File: config.mk
export PLATFORM = ihp-sg13g2
export DESIGN_NAME = drc_lookup
export DESIGN_NICKNAME = d
export VERILOG_FILES = /design/src/rtl/drc_lookup.sv
export SDC_FILE = /design/constraint.sdc
export NUM_CORES = 1
export LEC_CHECK = 0
export BUFFER_PORTS_ARGS = -buffer_cell sg13g2_buf_2
export CORE_MARGIN = 35
export CORE_UTILIZATION = 35
export CTS_CLUSTER_DIAMETER = 40
export DETAILED_ROUTE_END_ITERATION = 6
export PLACE_DENSITY_LB_ADDON = 0.08
export SYNTH_ARGS = -nofsm -noshare
export SYNTH_HDL_FRONTEND = slang
export SYNTH_SLANG_ARGS = --single-unit
File: constraint.sdc
create_clock -name clk -period 6.4 [get_ports clk]
set_input_delay 1.28 -clock clk [delete_from_list [all_inputs] [get_ports clk]]
set_output_delay 1.28 -clock clk [all_outputs]
set_load 0.05 [all_outputs]
File: src/rtl/drc_lookup.sv
// DRC SRAM read-side front end: one-set lookup, per-way tag compare, write snoop.
// Optional hit/miss statistics counters are enabled by defining DRC_LOOKUP_STATS_EN.
module drc_lookup #(
   parameter int N_WAY     = 4,
   parameter int TAG_SIZE  = 20,
   parameter int IDX_SIZE  = 4,
   parameter int WAY_WIDTH = 2
) (
   input  logic                      clk,
   input  logic                      rst,
   input  logic                      req_valid,
   output logic                      req_ready,
   input  logic [TAG_SIZE-1:0]       req_tag,
   input  logic [IDX_SIZE-1:0]       req_index,
   output logic                      sram_rden,
   output logic [IDX_SIZE-1:0]       sram_raddr,
   input  logic [N_WAY-1:0]          sram_valid,
   input  logic [N_WAY*TAG_SIZE-1:0] sram_tag,
   input  logic [N_WAY*2-1:0]        sram_type,
   input  logic [N_WAY*32-1:0]       sram_syn,
   input  logic [N_WAY*15-1:0]       sram_cnt,
   input  logic                      wr_en,
   input  logic [IDX_SIZE-1:0]       wr_addr,
   input  logic [WAY_WIDTH-1:0]      wr_line,
   input  logic [TAG_SIZE-1:0]       wr_tag,
   input  logic [1:0]                wr_type,
   input  logic [31:0]               wr_syn,
   input  logic [14:0]               wr_cnt,
   output logic                      rsp_valid,
   input  logic                      rsp_ready,
   output logic                      rsp_hit,
   output logic [WAY_WIDTH-1:0]      rsp_hit_way,
   output logic                      rsp_multi_hit,
   output logic [TAG_SIZE-1:0]       rsp_tag,
   output logic [IDX_SIZE-1:0]       rsp_index,
   output logic [N_WAY-1:0]          rsp_valid_w,
   output logic [N_WAY*2-1:0]        rsp_type,
   output logic [N_WAY*32-1:0]       rsp_syn,
   output logic [N_WAY*15-1:0]       rsp_cnt
`ifdef DRC_LOOKUP_STATS_EN
   ,
   input  logic                      stat_clr,
   output logic [31:0]               stat_hit_cnt,
   output logic [31:0]               stat_miss_cnt
`endif
);

   typedef enum logic [1:0] {S_IDLE, S_READ, S_RESP} state_t;

   state_t                    r_state, w_state_nxt;
   logic [TAG_SIZE-1:0]       r_tag;
   logic [IDX_SIZE-1:0]       r_index;
   logic [N_WAY-1:0]          r_valid_w, w_valid_nxt;
   logic [N_WAY*TAG_SIZE-1:0] r_wtag, w_wtag_nxt;
   logic [N_WAY*2-1:0]        r_type, w_type_nxt;
   logic [N_WAY*32-1:0]       r_syn, w_syn_nxt;
   logic [N_WAY*15-1:0]       r_cnt, w_cnt_nxt;
   logic                      r_hit, w_hit;
   logic                      r_multi, w_multi;
   logic [WAY_WIDTH-1:0]      r_hit_way, w_hit_way;
   logic [N_WAY-1:0]          w_match;
   logic                      w_accept, w_snoop;

   assign sram_raddr = req_index;
   assign w_accept   = (r_state == S_IDLE) && req_valid;

   always_comb begin
      w_state_nxt = r_state;
      req_ready   = 1'b0;
      sram_rden   = 1'b0;
      case (r_state)
         S_IDLE: begin
            req_ready = 1'b1;
            if (req_valid) begin
               sram_rden   = 1'b1;
               w_state_nxt = S_READ;
            end
         end
         S_READ:  w_state_nxt = S_RESP;
         S_RESP:  if (rsp_ready) w_state_nxt = S_IDLE;
         default: w_state_nxt = S_IDLE;
      endcase
   end

   // Line state for next cycle: fresh SRAM data in READ, held data in RESP,
   // with any same-index write laid on top so the response is never stale.
   always_comb begin
      w_snoop     = wr_en && (wr_addr == r_index) && (r_state != S_IDLE);
      w_valid_nxt = (r_state == S_READ) ? sram_valid : r_valid_w;
      w_wtag_nxt  = (r_state == S_READ) ? sram_tag   : r_wtag;
      w_type_nxt  = (r_state == S_READ) ? sram_type  : r_type;
      w_syn_nxt   = (r_state == S_READ) ? sram_syn   : r_syn;
      w_cnt_nxt   = (r_state == S_READ) ? sram_cnt   : r_cnt;
      for (int i = 0; i < N_WAY; i++) begin
         if (w_snoop && (wr_line == WAY_WIDTH'(i))) begin
            w_valid_nxt[i]                     = 1'b1;
            w_wtag_nxt[i*TAG_SIZE +: TAG_SIZE] = wr_tag;
            w_type_nxt[i*2 +: 2]               = wr_type;
            w_syn_nxt[i*32 +: 32]              = wr_syn;
            w_cnt_nxt[i*15 +: 15]              = wr_cnt;
         end
      end
      for (int i = 0; i < N_WAY; i++)
         w_match[i] = w_valid_nxt[i] && (w_wtag_nxt[i*TAG_SIZE +: TAG_SIZE] == r_tag);
      w_hit_way = '0;
      for (int i = N_WAY-1; i >= 0; i--)
         if (w_match[i]) w_hit_way = WAY_WIDTH'(i);
      w_hit   = |w_match;
      // Clearing the lowest set bit leaves something only if two or more matched.
      w_multi = |(w_match & (w_match - N_WAY'(1)));
   end

   always_ff @(posedge clk) begin
      if (rst) begin
         r_state   <= S_IDLE;
         r_tag     <= '0;
         r_index   <= '0;
         r_valid_w <= '0;
         r_wtag    <= '0;
         r_type    <= '0;
         r_syn     <= '0;
         r_cnt     <= '0;
         r_hit     <= 1'b0;
         r_multi   <= 1'b0;
         r_hit_way <= '0;
      end else begin
         r_state <= w_state_nxt;
         if (w_accept) begin
            r_tag   <= req_tag;
            r_index <= req_index;
         end
         if (r_state != S_IDLE) begin
            r_valid_w <= w_valid_nxt;
            r_wtag    <= w_wtag_nxt;
            r_type    <= w_type_nxt;
            r_syn     <= w_syn_nxt;
            r_cnt     <= w_cnt_nxt;
            r_hit     <= w_hit;
            r_multi   <= w_multi;
            r_hit_way <= w_hit_way;
         end
      end
   end

   assign rsp_valid     = (r_state == S_RESP);
   assign rsp_hit       = r_hit;
   assign rsp_hit_way   = r_hit_way;
   assign rsp_multi_hit = r_multi;
   assign rsp_tag       = r_tag;
   assign rsp_index     = r_index;
   assign rsp_valid_w   = r_valid_w;
   assign rsp_type      = r_type;
   assign rsp_syn       = r_syn;
   assign rsp_cnt       = r_cnt;

`ifdef DRC_LOOKUP_STATS_EN
   logic [31:0] r_stat_hit, r_stat_miss;
   logic        w_fire;

   assign w_fire = rsp_valid && rsp_ready;

   always_ff @(posedge clk) begin
      if (rst || stat_clr) begin
         r_stat_hit  <= '0;
         r_stat_miss <= '0;
      end else if (w_fire) begin
         if (r_hit && (r_stat_hit != 32'hFFFF_FFFF))
            r_stat_hit <= r_stat_hit + 32'd1;
         else if (!r_hit && (r_stat_miss != 32'hFFFF_FFFF))
            r_stat_miss <= r_stat_miss + 32'd1;
      end
   end

   assign stat_hit_cnt  = r_stat_hit;
   assign stat_miss_cnt = r_stat_miss;
`endif

endmodule

; Word level (Yosys, flattened, before mapping)
; Index checks and enable logic that the tools add are counted.
[word_totals]
input_bits = 384
elab_cells = 94
out_inout_bits = 235
ff_bits = 310
[classes]
n_mux = 35
n_eq_ne = 12
addsub = 1
reduce_logical = 25
bitwise = 1
[ops]
columns = op, count
row1 = $mux 128, 1
row2 = $mux 32, 4
row3 = $eq 20x20->1, 4
row4 = $mux 20, 4
row5 = $mux 80, 1
row6 = $mux 15, 4
row7 = $mux 60, 1
row8 = $mux 2, 10
row9 = $logic_and 1x1->1, 11
row10 = $reduce_and 2->1, 5
row11 = $reduce_bool 2->1, 5
row12 = $mux 8, 1
row13 = $reduce_or 4->1, 2
row14 = $mux 1, 7
row15 = $eq 2x2->1 const B, 3
row16 = $pmux 2 s3, 1
row17 = $and 4x4->4, 1
row18 = $eq 2x1->1 const B, 2
row19 = $eq 4x4->1, 1
row20 = $logic_not 2->1, 2
row21 = $mux 4, 1
row22 = $sub 4x1->4 const B, 1
row23 = $ne 2x1->1 const B, 1
row24 = $ne 2x2->1 const B, 1

; Depth between registers and ports, before layout
; Gate-level depths: netlist of run 1.
[logic_depth]
ltp_word = 11
ltp_mapped = 16
depth_no_buf = 10

; Least setup slack after synthesis of run 1
; No wires, ideal clock.
[synth_path]
kind = in2out
from = input req_valid
to = output sram_rden
path_slack_ns = 3.285
t_required_ns = 5.120
n_path_buf = 2
arrival_time_ns = 1.835
cell_stages = 4
path_cell_list = nand2_1 buf_1 inv_1 buf_1
[synth_via]
elab_chain_cells = 2
[synth_lines]
columns = element, line_no
row1 = start: declaration, 11  ; input logic req_valid,
row2 = $mux 1, 74  ; if (req_valid) begin
row3 = $mux 1, 71  ; case (r_state)
row4 = end: declaration, 15  ; output logic sram_rden,
; No other way between the ends.

; Final worst setup path of run 1
[layout_path]
from = input wr_en
to = register r_hit_way[1] (netlist: rsp_hit_way[1])
[layout_via]
elab_chain_cells = 10
word_cells_on_any_way = 26
classes_between = eq/ne: 4 / mux: 12 / reduce/logical: 10
[layout_lines]
columns = element, line_no
row1 = start: declaration, 22  ; input logic wr_en,
row2 = $logic_and 1x1->1 (*) (2 in a row), 88  ; w_snoop = wr_en && (wr_addr == r_index) && (r_state != S_IDLE);
row3 = $logic_and 1x1->1, 95  ; if (w_snoop && (wr_line == WAY_WIDTH'(i))) begin
row4 = $mux 20, 95
row5 = $eq 20x20->1, 104  ; w_match[i] = w_valid_nxt[i] && (w_wtag_nxt[i*TAG_SIZE +: TAG_SIZE] == r_tag);
row6 = $logic_and 1x1->1, 104
row7 = $mux 2 (3 in a row), 107  ; if (w_match[i]) w_hit_way = WAY_WIDTH'(i);
row8 = $mux 2 (*), 107
row9 = end signal: assignment, 140  ; r_hit_way <= w_hit_way;
row10 = end: declaration, 60  ; logic [WAY_WIDTH-1:0] r_hit_way, w_hit_way;
; Mark *: on every way between the ends. The rest lies on a longest branch, timed or not.
; A chain may end at the register's enable or synchronous reset.

==> out/metrics.cfg, run 1 <==
[outcome]
outcome=finished, violations left
violations=fanout limit

[final_layout]
design_area_sq_um=46000
fin_cells=3205
drive_gt1_share_pct=24.6
syn_to_final_growth_pct=42.5
final_common_cell=buf_2
nNetsFinal=3517
fill_cells=5394
final_cell_mix=buf_2 (618), dfrbpq_1 (310), tiehi (310)
antenna_cells=0
final_util_pct=50.8

[route]
highest_layer=Metal5
routed-wl-metal3_um=58100
route.vias.total=18023
wl_metal2_um=58600
wl_metal4_um=2820
wirelength_um=120000
vias_per_cell=5.62
drc=0
antenna_left=0
post_drt_wl_per_cell_um=37.4
drt_pass1_iterations=5
drtIter0Drc=1081

[cts]
postCtsSetupBuffers=0
numCtsBuffers=110
clock_latency_ps=340
cts_max_level=4
cts.path.max_buffers=3
cts_tree=done
cts_hold_buf=0
cts.clk_slew.worst_paths_ps=20
cts.sinks=310
cts.repair.resized=0
root_buffer=buf_16

[critical_path]
r2r-start=r_state[0]
required_ps=6610
slowest_delay_ps=690
cp_cell_sequence=buf_2 > o21ai_1 > nor4_1 > nand2_1 > buf_1 > mux2_1 > xnor2_1 > nand4_1 > nor4_1 > a221oi_1 > a22oi_1 > nor2_1
r2r_cells=11
cp.arrival_ps=4110
worstSetupEndpointType=flip-flop
r2r_end=rsp_hit_way[1]
crit_top_cell=nor4_1
worstSetupPathType=in -> reg
critPathLaunchType=input port
r2r_slack_ps=3220
cp_max_fo=8
critPathSlowestCell=nor4_1

[timing]
hold_viol=0
grt_setup_unrepaired=no
setup_tns_ps=0
clock_skew_ps=9.64
worst_hold_slack_ps=325
max_freq_ghz=0.257
finalCriticalPeriod_ps=3900
slew_violations=0
relSlewSlack_pct=68.0
finalSetupViolCount=0
tightestPinTransition_ps=802
fin_crit_sh_pct=60.9
drv_fanout=1

[power_and_ir_drop]
power_density_nw_per_um2=160
p_leak_nw=3070
peakVddDrop_uv=8760

[floorplanning]
num_io_pins=619
rows=79
die_w_um=374
nWellTaps=0
die_area_sq_um=140000
start_util_pct=35.6
core-area_sq_um=90600
die_h_um=374

[synthesis]
synth_cell_types=32
syn_area_sq_um=32300
ys_seq_area_share_pct=47.1
synth_cells=2081
syn_avg_cell_area_sq_um=15.5
synth_ff_type=dfrbpq_1
yosysWarnings=1
ys_ff_latch=310

[flow_run]
max_cap_viol_count=0

[global_routing]
grt_pass1_vias=18729
grt_first_pass_wirelength_um=164000
grt_usage_pct=10.8
grt_max_degree=17
antenna_found_initial=0
grt-ovfl-total=0

[min_path]
whs_endpoint=rsp_index[3]
worst_hold_startpoint=rsp_index[3]
worstHoldPathType=reg -> reg
min_path_cells=2

[place]
place.gp.congestion=0.628
dp.cells=3021
dp_hpwl_um=101000
port_buffers=618
dpl_cell_area_sq_um=39900

[layer usage]
metal   vias up  GRT usage [%]
Metal3      432           19.2
Metal2     8306           24.6
Metal1     9265              -
Metal5        -              0
Metal4       20         0.0210
[cells by family (layout without fill, tap and decap cells)]
group,Yosys count,after routing,share of synthesized area [%]
xor+xnor,51,51,2.29
mux,117,117,6.58
flops,310,310,47.1
buf+inv,268,1083,6.58
compound gates,427,427,14.3
other cells,1,310,0.0225
simple gates,907,907,23.1
[metrics by stage]
step / power [W] / worst slack (ps)
6_report: 0.00736 / 2510
5_1_grt: 0.00755 / 2110
4_1_cts: 0.00738 / 2390
3_5_place_dp: 0.00350 / 2010
3_3_place_gp: 0.00350 / 2170
2_1_floorplan: 0.00322 / 3290
[Yosys cell counts (43+ instances only)]
cell        n  share of area, %
dfrbpq_1  310                47
nand2_1   284               6.4
a21oi_1   247               6.9
nor2_1    247               5.6
buf_1     177               4.0
nor3_1    132               3.7
a221oi_1  117               5.3
mux2_1    117               6.6
and2_1    107               3.0
inv_1      51              0.86
nor2b_1    50               1.4
xnor2_1    43               1.9
[critical path, delay by kind of cell]
family | cells | cell delay [ps]
buffers and inverters | 2 | 350
muxes | 1 | 210
xor gates and xnor gates | 1 | 100
AOI/OAI and AO/OA | 3 | 440
and+or+nand+nor | 5 | 1730
[report_power, final]
part | total, W | internal [W] | switching [W]
registers | 0.00279 | 0.00275 | 0.0000423
clock network | 0.00387 | 0.00287 | 0.000998
logic | 0.000694 | 0.000257 | 0.000437
[final cells by class]
class	instances	area [sq um]	area share (%)
clock inverter	49	348	0.757
inverter	51	278	0.603
sequential	310	15200	33.0
clock buffer	135	5710	12.4
multi-input combinational	1502	15000	32.5
tie	310	2250	4.89
timing repair buffer	848	7280	15.8
[flip-flops by register name, summed over array words and instances, names as in the netlist]
register	flops
rsp_hit	1
rsp_valid_w	4
rsp_tag	20
rsp_hit_way	2
rsp_index	4
r_wtag	80
rsp_type	8
rsp_cnt	60
rsp_syn	128
rsp_multi_hit	1
r_state	2
[worst max path at each step]
| stage | endpoint | depth (start not counted) | start |
|---|---|---|---|
| after detailed placement | rsp_hit_way[1] | 12 | wr_en |
| final | rsp_hit_way[1] | 12 | wr_en |
| after global placement | rsp_hit_way[0] | 12 | wr_en |
| after global routing | rsp_hit_way[1] | 12 | wr_en |
| after CTS | rsp_hit_way[1] | 12 | wr_en |
| after floorplan | sram_rden | 4 | req_valid |
(Power assumes the default switching activity.)
==> run 2: changes to the inputs <==
- clock period: 6.4 -> 3.6 ns (I/O delays scaled with it)
==> run 2 against run 1 <==
Effect of this change:
- the flow still finishes with violations (fanout limit)
- clock skew is 2.5 ps lower
- cell count is 0.16% higher
- sequential power is 78% higher
- critical path depth is 1 higher
- total power is 77% higher
- clock-buffer cell count stayed put
- via count is 1.0% higher
- die area stayed put
- critical path type unchanged
==> out/metrics.cfg, run 2 (synthesized netlist as in run 1, its figures left out) <==
[cts]
numCtsBuffers=102  ; -7.3%
postCtsSetupBuffers=0  ; unchanged
cts.path.max_buffers=3  ; unchanged
cts_max_level=4  ; unchanged
root_buffer=buf_16
cts_tree=done
cts.repair.resized=0  ; unchanged
cts_hold_buf=0  ; unchanged
cts.sinks=310  ; unchanged
cts.clk_slew.worst_paths_ps=20  ; about the same
clock_latency_ps=340  ; about the same

[timing]
fin_crit_sh_pct=77.9
setup_tns_ps=0  ; unchanged
relSlewSlack_pct=82.5  ; +14 points
slew_violations=0  ; unchanged
worst_hold_slack_ps=304  ; -21.6 ps
hold_viol=0  ; unchanged
finalCriticalPeriod_ps=2810
finalSetupViolCount=0  ; unchanged
tightestPinTransition_ps=439  ; -362 ps
max_freq_ghz=0.356
clock_skew_ps=7.12  ; -2.52 ps
drv_fanout=1  ; unchanged
grt_setup_unrepaired=no

[route]
drt_pass1_iterations=5  ; unchanged
wl_metal2_um=58400  ; -0.22%
drc=0  ; unchanged
wirelength_um=120000  ; -0.14%
routed-wl-metal3_um=57800  ; -0.60%
antenna_left=0  ; unchanged
wl_metal4_um=3100  ; +9.9%
route.vias.total=18203  ; +1.0%
drtIter0Drc=972  ; -10%
vias_per_cell=5.67  ; +0.84%
post_drt_wl_per_cell_um=37.2  ; -0.30%

[global_routing]
antenna_found_initial=0  ; unchanged
grt_pass1_vias=18881  ; +0.81%
grt.busiest_layer=Metal2
grt_first_pass_wirelength_um=163000  ; -0.45%
use_metal3_pct=19.1  ; -0.16 points
use_metal4_pct=0.183  ; +0.16 points
use_metal2_pct=24.5  ; -0.11 points
grt-ovfl-total=0  ; unchanged
grt_usage_pct=10.8  ; -0.034 points
grt_max_degree=17  ; unchanged

[final_layout]
nNetsFinal=3529  ; +0.34%
final_util_pct=50.8  ; +0.066 points
largest_register_ffs=128  ; unchanged
final_cell_mix=buf_2 (620), dfrbpq_1 (310), tiehi (310)
final_common_cell=buf_2
syn_to_final_growth_pct=42.7
design_area_sq_um=46100  ; +0.13%
antenna_cells=0  ; unchanged
drive_gt1_share_pct=24.4  ; -0.13 points
fin_cells=3210  ; +0.16%

[place]
place.gp.congestion=0.633  ; +0.80%
dp_hpwl_um=101000  ; +0.63%
port_buffers=618  ; unchanged
dpl_cell_area_sq_um=40100  ; +0.39%
dp.cells=3041  ; +0.66%

[critical_path]
worstSetupEndpointType=flip-flop
worstSetupPathType=in -> reg
cp_max_fo=8  ; unchanged
cp.arrival_ps=3000  ; -1110 ps
critPathLaunchType=input port
required_ps=3790  ; -2820 ps

[power_and_ir_drop]
peakVddDrop_uv=4430  ; -49%
p_leak_nw=3050  ; -0.53%
power_density_nw_per_um2=283  ; +77%

[floorplanning]
die_w_um=374  ; unchanged
start_util_pct=35.6  ; unchanged
die_h_um=374  ; unchanged
num_io_pins=619  ; unchanged
core-area_sq_um=90600  ; unchanged
rows=79  ; unchanged
nWellTaps=0  ; unchanged
die_area_sq_um=140000  ; unchanged

[outcome]
violations=fanout limit
outcome=finished, violations left

[flow_run]
max_cap_viol_count=0  ; unchanged

[min_path]
worstHoldPathType=reg -> reg

[run 2: cell count changes in the layout (fill, tap and decap cells not counted)]
cell,change
buf_2,+2
inv_4,-1
inv_1,-9
inv_2,-5
buf_4,+1
buf_1,+17
[run 2: critical path: stages]
cell and delay [ps]:
buf_2 60, xnor2_1 100, and3_1 300, buf_1 220
buf_1 180, buf_1 210, nand3b_1 170, a21o_1 140
a22oi_1 90, nand4_1 220, nor4_2 310, a221oi_1 120
a221oi_1 160
[run 2: area by class of cell]
| type | count | area [sq um] |
|---|---|---|
| clock buffer | 135 | 5710 |
| clock inverter | 34 | 252 |
| fill | 5461 | 44500 |
| inverter | 51 | 278 |
| multi-input combinational | 1502 | 15000 |
| sequential | 310 | 15200 |
| tie | 310 | 2250 |
| timing repair buffer | 868 | 7430 |
[run 2: path summary, 6_finish.rpt]
path	startpoint	to	slack, ps	cells after the start
setup / recovery	wr_addr[0]	rsp_hit	790	13
hold / removal	rsp_tag[19]	rsp_tag[19]	300	2
setup reg to reg	r_state[0]	rsp_hit	900	12
hold reg to reg	rsp_tag[19]	rsp_tag[19]	300	2
[run 2: layer usage]
metal,share of wire [%],vias to the layer above
Metal1,-,9292
Metal2,49,8411
Metal3,48,475
Metal4,2.6,25
Metal5,0.24,-
[run 2: power breakdown]
group | switching (W) | internal (W)
Combinational | 0.000777 | 0.000460
Clock | 0.00174 | 0.00509
Sequential | 0.0000777 | 0.00489
Total | 0.00260 | 0.0104
[run 2: metrics by stage]
step	setup slack [ps]	power (W)
6_report	795	0.0130
5_1_grt	657	0.0134
4_1_cts	813	0.0131
3_5_place_dp	518	0.00623
3_3_place_gp	584	0.00622
2_1_floorplan	1220	0.00573
==> run 3: changes to the inputs <==
- ABC_AREA: default -> 1
- clock period: 3.6 -> 2.6 ns (I/O delays scaled with it)
==> run 3 against run 2 <==
Effect of this change:
- the flow still finishes with violations (fanout limit)
- hold slack improved by 2.8 ps
- total power up 40%
- area after synthesis rose by 4.6%
- sequential power up 40%
- largest power group unchanged
- highest routed layer unchanged
==> out/metrics.cfg, run 3 <==
[outcome]
outcome=finished, violations left
violations=fanout limit

[floorplanning]
die_h_um=381  ; +1.8%
rows=81  ; +2.5%
core-area_sq_um=94900  ; +4.8%
die_area_sq_um=145000  ; +3.7%
start_util_pct=35.6  ; -0.071 points
die_w_um=381  ; +1.8%
num_io_pins=619  ; unchanged
nWellTaps=0  ; unchanged

[synthesis]
synth_cell_types=32  ; unchanged
synth_top_area_share_pct=45.0  ; -2.1 points
synth_area_leader_cell=dfrbpq_1
synth_ff_type=dfrbpq_1
synth_common_cells=dfrbpq_1 (310), a21oi_1 (272), mux2_1 (268)
synth_cells=2105  ; +1.2%
synth_most_common_cell=dfrbpq_1
ys_seq_area_share_pct=45.0  ; -2.1 points
synthTopCellsByArea=dfrbpq_1 (45%), mux2_1 (14%), a21oi_1 (7.3%)
syn_area_sq_um=33800  ; +4.6%
yosysWarnings=1  ; unchanged
ys_ff_latch=310  ; unchanged
syn_avg_cell_area_sq_um=16.0  ; +3.4%

[power_and_ir_drop]
seqPwrFrac_pct=38.0  ; about the same
switchingPower_w=0.00381  ; +47%
power.internal_w=0.0144  ; +38%
power_density_nw_per_um2=385  ; +36%
pwr-share-comb_pct=11.2  ; +1.7 points
switching_share_pct=20.9  ; +0.95 points
power_frac_clock_pct=50.8  ; -1.6 points
p_leak_nw=3290  ; +7.8%
peakVddDrop_uv=18700  ; +320%

[global_routing]
grt_first_pass_wirelength_um=172000  ; +5.4%
grt-ovfl-total=0  ; unchanged
antenna_found_initial=0  ; unchanged
grt_usage_pct=11.1  ; +0.32 points
grt_pass1_vias=19459  ; +3.1%
grt_max_degree=17  ; unchanged

[critical_path]
crit_buf_inv=3  ; -1
cp_cell_sequence=inv_2 > nand2_2 > nand3_1 > nor3_2 > buf_2 > buf_2 > nand3b_1 > nand3_1 > nand2_1 > nor2_2 > nand2_1 > nor2_2 > nand2_1 > nor2b_1 > nand2_1 > nor2b_2 > a21oi_2
crit_family=simple AND/OR/NAND/NOR gates
worstSetupEndpointType=flip-flop
required_ps=2810  ; -980 ps
cp.arrival_ps=2570  ; -430 ps
r2r_cells=17  ; +5
critPathLaunchType=flip-flop
slowest_delay_ps=240  ; -70 ps
worstSetupPathType=reg -> reg
cp_max_fo=8  ; unchanged
crit_top_cell=nand2_1
critPathSlowestCell=nor3_2
crit_cells=17  ; +4

[cts]
cts_hold_buf=0  ; unchanged
root_buffer=buf_16
cts_tree=done
cts.path.max_buffers=3  ; unchanged
numCtsBuffers=98  ; -3.9%
cts.sinks=310  ; unchanged
clock_latency_ps=340  ; about the same
cts.repair.resized=0  ; unchanged
cts.clk_slew.worst_paths_ps=20  ; about the same
cts_max_level=4  ; unchanged
postCtsSetupBuffers=0  ; unchanged

[final_layout]
syn_to_final_growth_pct=40.7
antenna_cells=0  ; unchanged
final_cell_mix=buf_2 (633), dfrbpq_1 (310), tiehi (310)
final_common_cell=buf_2
fill_cells=5643  ; +3.3%
drive_gt1_share_pct=29.7  ; +5.2 points
nNetsFinal=3593  ; +1.8%
largest_register_ffs=128  ; unchanged

[timing]
clock_skew_ps=8.95  ; +1.84 ps
hold_viol=0  ; unchanged
fin_crit_sh_pct=90.6
slew_violations=0  ; unchanged
setup_tns_ps=0  ; unchanged
relSlewSlack_pct=84.9  ; +2.5 points
finalSetupViolCount=0  ; unchanged
max_freq_ghz=0.424
grt_setup_unrepaired=no
drv_fanout=1  ; unchanged
tightestPinTransition_ps=377  ; -61.9 ps
worst_hold_slack_ps=306  ; +2.85 ps
finalCriticalPeriod_ps=2360

[flow_run]
max_cap_viol_count=0  ; unchanged

[route]
post_drt_wl_per_cell_um=38.7  ; +4.0%
wl_metal2_um=63000  ; +7.8%
route.vias.total=18745  ; +3.0%
routed-wl-metal3_um=59100  ; +2.3%
highest_layer=Metal5
vias_per_cell=5.71  ; +0.78%
drtIter0Drc=1060  ; +9.1%
antenna_left=0  ; unchanged
drt_pass1_iterations=5  ; unchanged
wl_metal4_um=4520  ; +46%
drc=0  ; unchanged
wirelength_um=127000  ; +6.2%

[place]
dp_hpwl_um=108000  ; +6.4%
place.gp.congestion=0.625  ; -1.2%
port_buffers=618  ; unchanged

[min_path]
min_path_cells=2  ; unchanged
worstHoldPathType=reg -> reg

-- run 3: cell count changes in the layout (fill, tap and decap cells not counted), sizes merged, moves of 33 or more --
cell / before / now
nand2b: 5 / 43
and2: 107 / 4
mux2: 117 / 268
o21ai: 22 / 234
a221oi: 117 / 0
inv: 85 / 152
nand2: 286 / 344
nor2: 247 / 132
nor2b: 50 / 17
nor3: 132 / 5
nand3: 23 / 163
-- run 3: cell type report --
cell class	instances	area, sq um	area share, %
sequential	310	15200	32.0
tie	310	2250	4.74
clock buffer	127	5540	11.7
inverter	108	606	1.28
timing repair buffer	868	7500	15.8
multi-input combinational	1513	16100	33.9
clock inverter	44	314	0.661
-- run 3: worst paths after layout --
path	start	endpoint	slack, ps
setup / recovery	r_state[0]	rsp_multi_hit	240
setup reg to reg	r_state[0]	rsp_multi_hit	240
hold reg to reg	rsp_index[1]	rsp_index[1]	310
hold / removal	rsp_index[1]	rsp_index[1]	310
-- run 3: power groups by stage --
| stage | sequential, W | clock (W) | combinational, W |
|---|---|---|---|
| after floorplan | 0.00720 | 0 | 0.00103 |
| after global placement | 0.00698 | 0 | 0.00203 |
| after detailed placement | 0.00698 | 0 | 0.00203 |
| after CTS | 0.00694 | 0.00931 | 0.00204 |
| after global routing | 0.00696 | 0.00955 | 0.00221 |
| final | 0.00694 | 0.00927 | 0.00205 |
-- run 3: kinds of logic (layout without fill, tap and decap cells) --
logic type / count (synthesis) / count (layout) / synth area share, %
other: 1 / 310 / 0.0215
DFF: 310 / 310 / 45.0
muxes: 268 / 268 / 14.4
xor gates and xnor gates: 16 / 16 / 0.688
AOI/OAI and AO/OA: 510 / 510 / 13.7
and+or+nand+nor: 719 / 719 / 18.8
buffers and inverters: 281 / 1147 / 7.31
-- run 3: per-stage QoR --
stage | instances | utilization [%] | power [W] | cell area [sq um] | setup WS (ps)
floorplan | 2414 | - | 0.00824 | 36000 | 613
global placement | 3109 | 43.9 | 0.00901 | 41600 | 74.8
detailed placement | 3109 | 43.9 | 0.00901 | 41600 | 41.0
CTS | 3280 | 50.0 | 0.0183 | 47500 | 301
global route | 3280 | 50.0 | 0.0187 | 47500 | 94.9
finish | 3280 | 50.0 | 0.0183 | 47500 | 243
-- run 3: metal layers --
metal | global-route usage, % | up-vias
Metal1 | - | 9373
Metal2 | 25.7 | 8817
Metal3 | 19.1 | 518
Metal4 | 0.333 | 37
Metal5 | 0.0683 | -
-- run 3: worst register-to-register path: cells and delay by family, from the launching register on --
kind	cells	stage delay, ps
and+or+nand+nor	13	1570
buffers and inverters	3	380
DFF	1	220
AOI/OAI and AO/OA	1	50
